$ cat src/rtl/ctd_interval_sched_if.sv
// rtl/ctd_interval_sched_if.sv - key, config and countdown-control signals of the interval scheduler
interface ctd_interval_sched_if #(
  parameter int MIN_W   = 8,
  parameter int ROUND_W = 4
);
  logic               key_ss;
  logic               key_abort;
  logic               time_out;
  logic [MIN_W-1:0]   work_min;
  logic [MIN_W-1:0]   rest_min;
  logic [ROUND_W-1:0] rounds;
  logic               load;
  logic               cnt_en;
  logic [MIN_W-1:0]   min_init;
  logic [1:0]         phase;
  logic [ROUND_W-1:0] round_no;
  logic               paused;
  logic               done;

  modport master (
    input  key_ss, key_abort, time_out, work_min, rest_min, rounds,
    output load, cnt_en, min_init, phase, round_no, paused, done
  );

  modport slave (
    output key_ss, key_abort, time_out, work_min, rest_min, rounds,
    input  load, cnt_en, min_init, phase, round_no, paused, done
  );
endinterface

$ cat src/rtl/ctd_interval_sched.sv
// rtl/ctd_interval_sched.sv - work/rest interval scheduler driving the countdown block
// rst_n is an asynchronous reset asserted HIGH despite its name.
module ctd_interval_sched #(
  parameter int MIN_W   = 8,
  parameter int ROUND_W = 4
) (
  input logic                  clk,
  input logic                  rst_n,
  ctd_interval_sched_if.master bus
);
  typedef enum logic [2:0] {IDLE, LOAD_W, RUN_W, LOAD_R, RUN_R, PAUSE, DONE} state_t;

  localparam logic [1:0] PH_IDLE = 2'd0;
  localparam logic [1:0] PH_WORK = 2'd1;
  localparam logic [1:0] PH_REST = 2'd2;
  localparam logic [1:0] PH_DONE = 2'd3;

  state_t             state;
  logic               resume_rest;
  logic               guard;
  logic [MIN_W-1:0]   cfg_work;
  logic [MIN_W-1:0]   cfg_rest;
  logic [ROUND_W-1:0] cfg_rounds;
  logic               last_round;
  logic               expired;

  assign last_round = (bus.round_no >= cfg_rounds);
  // guard masks a 00:00 left over from before the load during the first RUN cycle
  assign expired    = bus.time_out && !guard;

  always_ff @(posedge clk or posedge rst_n) begin
    if (rst_n) begin
      state        <= IDLE;
      resume_rest  <= 1'b0;
      guard        <= 1'b0;
      cfg_work     <= '0;
      cfg_rest     <= '0;
      cfg_rounds   <= '0;
      bus.load     <= 1'b0;
      bus.cnt_en   <= 1'b0;
      bus.min_init <= '0;
      bus.phase    <= PH_IDLE;
      bus.round_no <= '0;
      bus.paused   <= 1'b0;
      bus.done     <= 1'b0;
    end else if (bus.key_abort) begin
      state        <= IDLE;
      guard        <= 1'b0;
      bus.load     <= 1'b0;
      bus.cnt_en   <= 1'b0;
      bus.phase    <= PH_IDLE;
      bus.round_no <= '0;
      bus.paused   <= 1'b0;
      bus.done     <= 1'b0;
    end else begin
      bus.load <= 1'b0;
      case (state)
        IDLE: begin
          if (bus.key_ss) begin
            cfg_work     <= bus.work_min;
            cfg_rest     <= bus.rest_min;
            cfg_rounds   <= (bus.rounds == '0) ? ROUND_W'(1) : bus.rounds;
            bus.round_no <= ROUND_W'(1);
            bus.min_init <= bus.work_min;
            bus.phase    <= PH_WORK;
            bus.load     <= 1'b1;
            state        <= LOAD_W;
          end
        end
        LOAD_W, LOAD_R: begin
          state      <= (state == LOAD_W) ? RUN_W : RUN_R;
          bus.cnt_en <= 1'b1;
          guard      <= 1'b1;
        end
        RUN_W: begin
          guard <= 1'b0;
          if (expired) begin
            bus.cnt_en <= 1'b0;
            if (last_round) begin
              state     <= DONE;
              bus.phase <= PH_DONE;
              bus.done  <= 1'b1;
            end else if (cfg_rest != '0) begin
              state        <= LOAD_R;
              bus.min_init <= cfg_rest;
              bus.phase    <= PH_REST;
              bus.load     <= 1'b1;
            end else begin
              state        <= LOAD_W;
              bus.round_no <= bus.round_no + ROUND_W'(1);
              bus.min_init <= cfg_work;
              bus.load     <= 1'b1;
            end
          end else if (bus.key_ss) begin
            state       <= PAUSE;
            resume_rest <= 1'b0;
            bus.paused  <= 1'b1;
            bus.cnt_en  <= 1'b0;
          end
        end
        RUN_R: begin
          guard <= 1'b0;
          if (expired) begin
            state        <= LOAD_W;
            bus.cnt_en   <= 1'b0;
            bus.round_no <= bus.round_no + ROUND_W'(1);
            bus.min_init <= cfg_work;
            bus.phase    <= PH_WORK;
            bus.load     <= 1'b1;
          end else if (bus.key_ss) begin
            state       <= PAUSE;
            resume_rest <= 1'b1;
            bus.paused  <= 1'b1;
            bus.cnt_en  <= 1'b0;
          end
        end
        PAUSE: begin
          if (bus.key_ss) begin
            state      <= resume_rest ? RUN_R : RUN_W;
            bus.paused <= 1'b0;
            bus.cnt_en <= 1'b1;
            guard      <= 1'b0;
          end
        end
        DONE: begin
          if (bus.key_ss) begin
            state        <= IDLE;
            bus.phase    <= PH_IDLE;
            bus.round_no <= '0;
            bus.done     <= 1'b0;
          end
        end
        default: state <= IDLE;
      endcase
    end
  end
endmodule
$ cat src/flat_wrapper.sv
// flat-port wrapper written by rule: the top's interface ports become plain ports
module ctd_interval_sched_flat 
#(
  parameter int MIN_W   = 8,
  parameter int ROUND_W = 4
)
  (clk, rst_n, bus_key_ss, bus_key_abort, bus_time_out, bus_work_min, bus_rest_min, bus_rounds, bus_load, bus_cnt_en, bus_min_init, bus_phase, bus_round_no, bus_paused, bus_done);
  ctd_interval_sched_if #(.MIN_W(MIN_W), .ROUND_W(ROUND_W)) bus_i ();
  input logic clk;
  input logic rst_n;
  input wire logic [$bits(bus_i.key_ss)-1:0] bus_key_ss;
  input wire logic [$bits(bus_i.key_abort)-1:0] bus_key_abort;
  input wire logic [$bits(bus_i.time_out)-1:0] bus_time_out;
  input wire logic [$bits(bus_i.work_min)-1:0] bus_work_min;
  input wire logic [$bits(bus_i.rest_min)-1:0] bus_rest_min;
  input wire logic [$bits(bus_i.rounds)-1:0] bus_rounds;
  output wire logic [$bits(bus_i.load)-1:0] bus_load;
  output wire logic [$bits(bus_i.cnt_en)-1:0] bus_cnt_en;
  output wire logic [$bits(bus_i.min_init)-1:0] bus_min_init;
  output wire logic [$bits(bus_i.phase)-1:0] bus_phase;
  output wire logic [$bits(bus_i.round_no)-1:0] bus_round_no;
  output wire logic [$bits(bus_i.paused)-1:0] bus_paused;
  output wire logic [$bits(bus_i.done)-1:0] bus_done;
  assign bus_i.key_ss = bus_key_ss;
  assign bus_i.key_abort = bus_key_abort;
  assign bus_i.time_out = bus_time_out;
  assign bus_i.work_min = bus_work_min;
  assign bus_i.rest_min = bus_rest_min;
  assign bus_i.rounds = bus_rounds;
  assign bus_load = bus_i.load;
  assign bus_cnt_en = bus_i.cnt_en;
  assign bus_min_init = bus_i.min_init;
  assign bus_phase = bus_i.phase;
  assign bus_round_no = bus_i.round_no;
  assign bus_paused = bus_i.paused;
  assign bus_done = bus_i.done;
  ctd_interval_sched #(.MIN_W(MIN_W), .ROUND_W(ROUND_W)) u_core (.clk(clk), .rst_n(rst_n), .bus(bus_i));
endmodule
$ cat config.mk
export PLATFORM = asap7
export DESIGN_NAME = ctd_interval_sched_flat
export DESIGN_NICKNAME = d
export VERILOG_FILES = /design/src/rtl/ctd_interval_sched_if.sv /design/src/rtl/ctd_interval_sched.sv /design/src/flat_wrapper.sv
export SDC_FILE = /design/constraint.sdc
export NUM_CORES = 1
export LEC_CHECK = 0
export ABC_AREA = 1
export BUFFER_PORTS_ARGS = -buffer_cell BUFx2_ASAP7_75t_R
export CAP_MARGIN = 15
export CORE_UTILIZATION = 50
export CORNER = TC
export CTS_CLUSTER_SIZE = 30
export DETAILED_ROUTE_END_ITERATION = 10
export PLACE_DENSITY_LB_ADDON = 0.08
export RECOVER_POWER = 100
export SLEW_MARGIN = 20
export SYNTH_ARGS = -nofsm -noshare
export SYNTH_HDL_FRONTEND = slang
export SYNTH_SLANG_ARGS = --single-unit
$ cat constraint.sdc
# times in ps, capacitances in fF
create_clock -name clk -period 425 [get_ports clk]
set_input_delay 85 -clock clk [delete_from_list [all_inputs] [get_ports clk]]
set_output_delay 85 -clock clk [all_outputs]
set_load 0.5 [all_outputs]
==> impl_results.md <==
- Status: finished, final reports clean
- Syn_area_per_cell: around 0.13 sq um
- Drt wl/cell: between 1 and 1.5 microns
- Finished Core Util: just under 60%
- Slew Viols, Final: 0
- RSZ-0062 raised after global routing: no
- Simple-Gate Fraction of Synth Area: just under 30%
- Initial Util: 51.50%
- XOR/XNOR share of the synthesized area: 2.713%
- Sequential area share after synthesis: 39.39%
- Most frequent cells in the layout: 55 x NAND2x1, 49 x BUFx2, 45 x NOR2x1, 44 x INVx1
- Combinational family with the most area after synthesis: simple AND/OR/NAND/NOR gates
- Post-route clock period utilization: 87.77%
- Io pins: 43
- PostCTS Resize Cnt: 0
- Residual DRC: 0
- Clk Latency, worst-skew pair: slightly below 60 ps
- Reg clk slew, reported paths: 45 ps
- Full die area: roughly 120 sq um
- Die Height: 11.10 microns
- LEAKAGE: 30.76 nW
- Slew HR: 37.48%
- Worst Path Max Fanout: 40
- Fillers: 483
- Drt first-iter violations: 56
- Mapped cell area: 41.38 sq um
- Min-delay worst type: input pin to register
- Share of layout cells above drive strength 1: 19.60%
- CTS Root Buffer Type: BUFx2
- PwrDens: roughly 10000 mW/mm^2
- Startpoint Class: register
- Core area: approximately 80 sq um
- Setup repair bufs after CTS: 0
- Hold_buf cts: 0
- CTS tree: built
- Syn. warnings: 1
- 1st-pass router iterations: 4
- H-tree levels: 2
- Sink Count: between 40 and 50
- Layout area overhead: 15.82%
- Final hold violations: 0
- Num CTS Buffers: 5
- Vias in the first global route: 2627
- Ant diodes: 0
- Total grt overflow: 0
- Post-route ant nets: 0
- #FFs+latches synth: 43
- Critical path endpoint category: register
- Final WL: between 600 and 700 microns
- Final HPWL DP: 529.2 microns
- Kind of critical path: register to register
- Critical Path AT: 413 ps
- Gpl congestion: around 0.57
- Vias: 2757
- Clock Tree Buf Depth: 2
- R2r setup slk: slightly above 50 ps
- Number of I/O port buffers: 42
- All-layer global routing usage: approximately 7%
- Largest net degree at the start of global routing: 44
- First-pass GRT wire length: 1.171 mm
- Final min period: roughly 370 ps
- Row Count: 33
- Req. time, crit path: 465 ps
- # setup viols final: 0
- Compound-Gate Fraction of Synth Area: 20.89%
- Adder-Cell Fraction of Synth Area: 0%
- Max Freq: between 2 and 3 GHz
- Syn Inst Count: 314
- Drt via density: around 6
- MaxCap Viol Count: 0
- Leading cell type in the layout, fill and taps excluded: NAND2x1
- Clk_skew: 6.129 ps
- Worst Tran Pin Value: 200.1 ps
- Peak supply drop: ~2500 uV
- Final-stage net count: approximately 420
- Total negative setup slack: 0 ps
- Yosys cell types: 25
- DIE WIDTH: between 10 and 15 microns
==> state kept, by name, summed over array words and instances (netlist names), 2 cells and up <==
register and cells:
u_core.cfg_rounds 4, u_core.cfg_rest 8, u_core.state 3, u_core.bus.round_no 4
u_core.bus.phase 2, u_core.cfg_work 8, u_core.bus.min_init 8
==> through the flow <==
step | hold WS, ps | instance area, sq um | instances | power [W] | worst slack, ps
finish | 38.38 | 47.92 | 464 | 0.0004932 | 51.96
global route | 35.78 | 47.92 | 464 | 0.0005159 | 35.78
CTS | 37.77 | 48.25 | 464 | 0.0004996 | 82.24
detailed placement | 65.05 | 47.59 | 456 | 0.0004413 | 87.98
global placement | 64.86 | 47.59 | 456 | 0.0004395 | 87.96
floorplan | 60.83 | 43.22 | 356 | 0.0004014 | 119.2
==> power by group <==
part | switching (W) | internal (W)
clock network | 0.0000444 | 0.0000161
logic | 0.000132 | 0.0000975
registers | 0.0000386 | 0.000165
total | 0.000215 | 0.000278
==> layer usage <==
metal	GRT usage (%)	wire (microns)	up-vias	part of all wire, %
M7	0	0	-	0
M6	0	0	0	0
M5	2.150	23	0	3.4
M4	2.201	56	29	8.3
M3	13.64	319	120	47
M2	17.29	275	1497	41
M1	-	-	1111	-
==> final cells by class <==
type	instances	area (sq um)	share of cell area (%)
timing repair buffer	45	3.295	6.876
clock inverter	3	0.2916	0.6085
tap	66	1.925	4.016
sequential	43	16.30	34.01
tie	43	1.881	3.925
multi-input combinational	212	21.72	45.33
clock buffer	5	0.3645	0.7606
inverter	47	2.143	4.472
==> logic make-up after synthesis <==
kind of cell,after synthesis
and+or+nand+nor,126
buffers and inverters,58
other,1
AOI/OAI and AO/OA,79
DFF,43
xor gates and xnor gates,7
==> worst max-delay path, stage by stage (launching register included) <==
cell	delay, ps
DFFASRHQNx1	89
INVx1	50
NOR2x1	36
NAND2x1	28
NOR2x1	19
BUFx2	77
NOR2x1	25
AO21x1	21
==> synth_stat cells <==
library cell | n | area [sq um]
AO32x1 | 1 | 0.1166
AO21x1 | 27 | 2.362
NAND2x2 | 4 | 0.5832
AOI22x1 | 9 | 1.312
DFFASRHQNx1 | 43 | 16.30
TIEHIx1 | 1 | 0.04374
BUFx2 | 6 | 0.4374
INVx1 | 37 | 1.618
OAI21x1 | 23 | 2.683
NAND3x1 | 8 | 1.283
INVx3 | 2 | 0.1458
NOR2x2 | 5 | 0.7290
NAND2x1 | 53 | 4.636
OR3x1 | 2 | 0.1750
INVx4 | 1 | 0.08748
XNOR2x2 | 3 | 0.4811
BUFx3 | 5 | 0.4374
XOR2x2 | 4 | 0.6415
AND2x2 | 5 | 0.4374
OA211x2 | 1 | 0.1166
INVx2 | 7 | 0.4082
AOI21x1 | 15 | 1.750
OA21x2 | 3 | 0.3062
AND3x1 | 5 | 0.4374
NOR2x1 | 44 | 3.849
==> path summary, 6_finish.rpt <==
| check | start | endpoint | cells past startpoint |
|---|---|---|---|
| worst max-delay path | u_core.state[2] | u_core.cfg_rest[2] | 7 |
| worst min-delay path | bus_rest_min[0] | u_core.cfg_rest[0] | 2 |
| worst max register to register | u_core.state[2] | u_core.cfg_rest[2] | 7 |
| worst min register to register | u_core.bus.cnt_en | u_core.bus.cnt_en | 3 |
| max in group asynchronous | rst_n | u_core.bus.round_no[2] | 3 |
| min in group asynchronous | rst_n | u_core.bus.phase[1] | 3 |
Power figures use the tool's default switching activity.
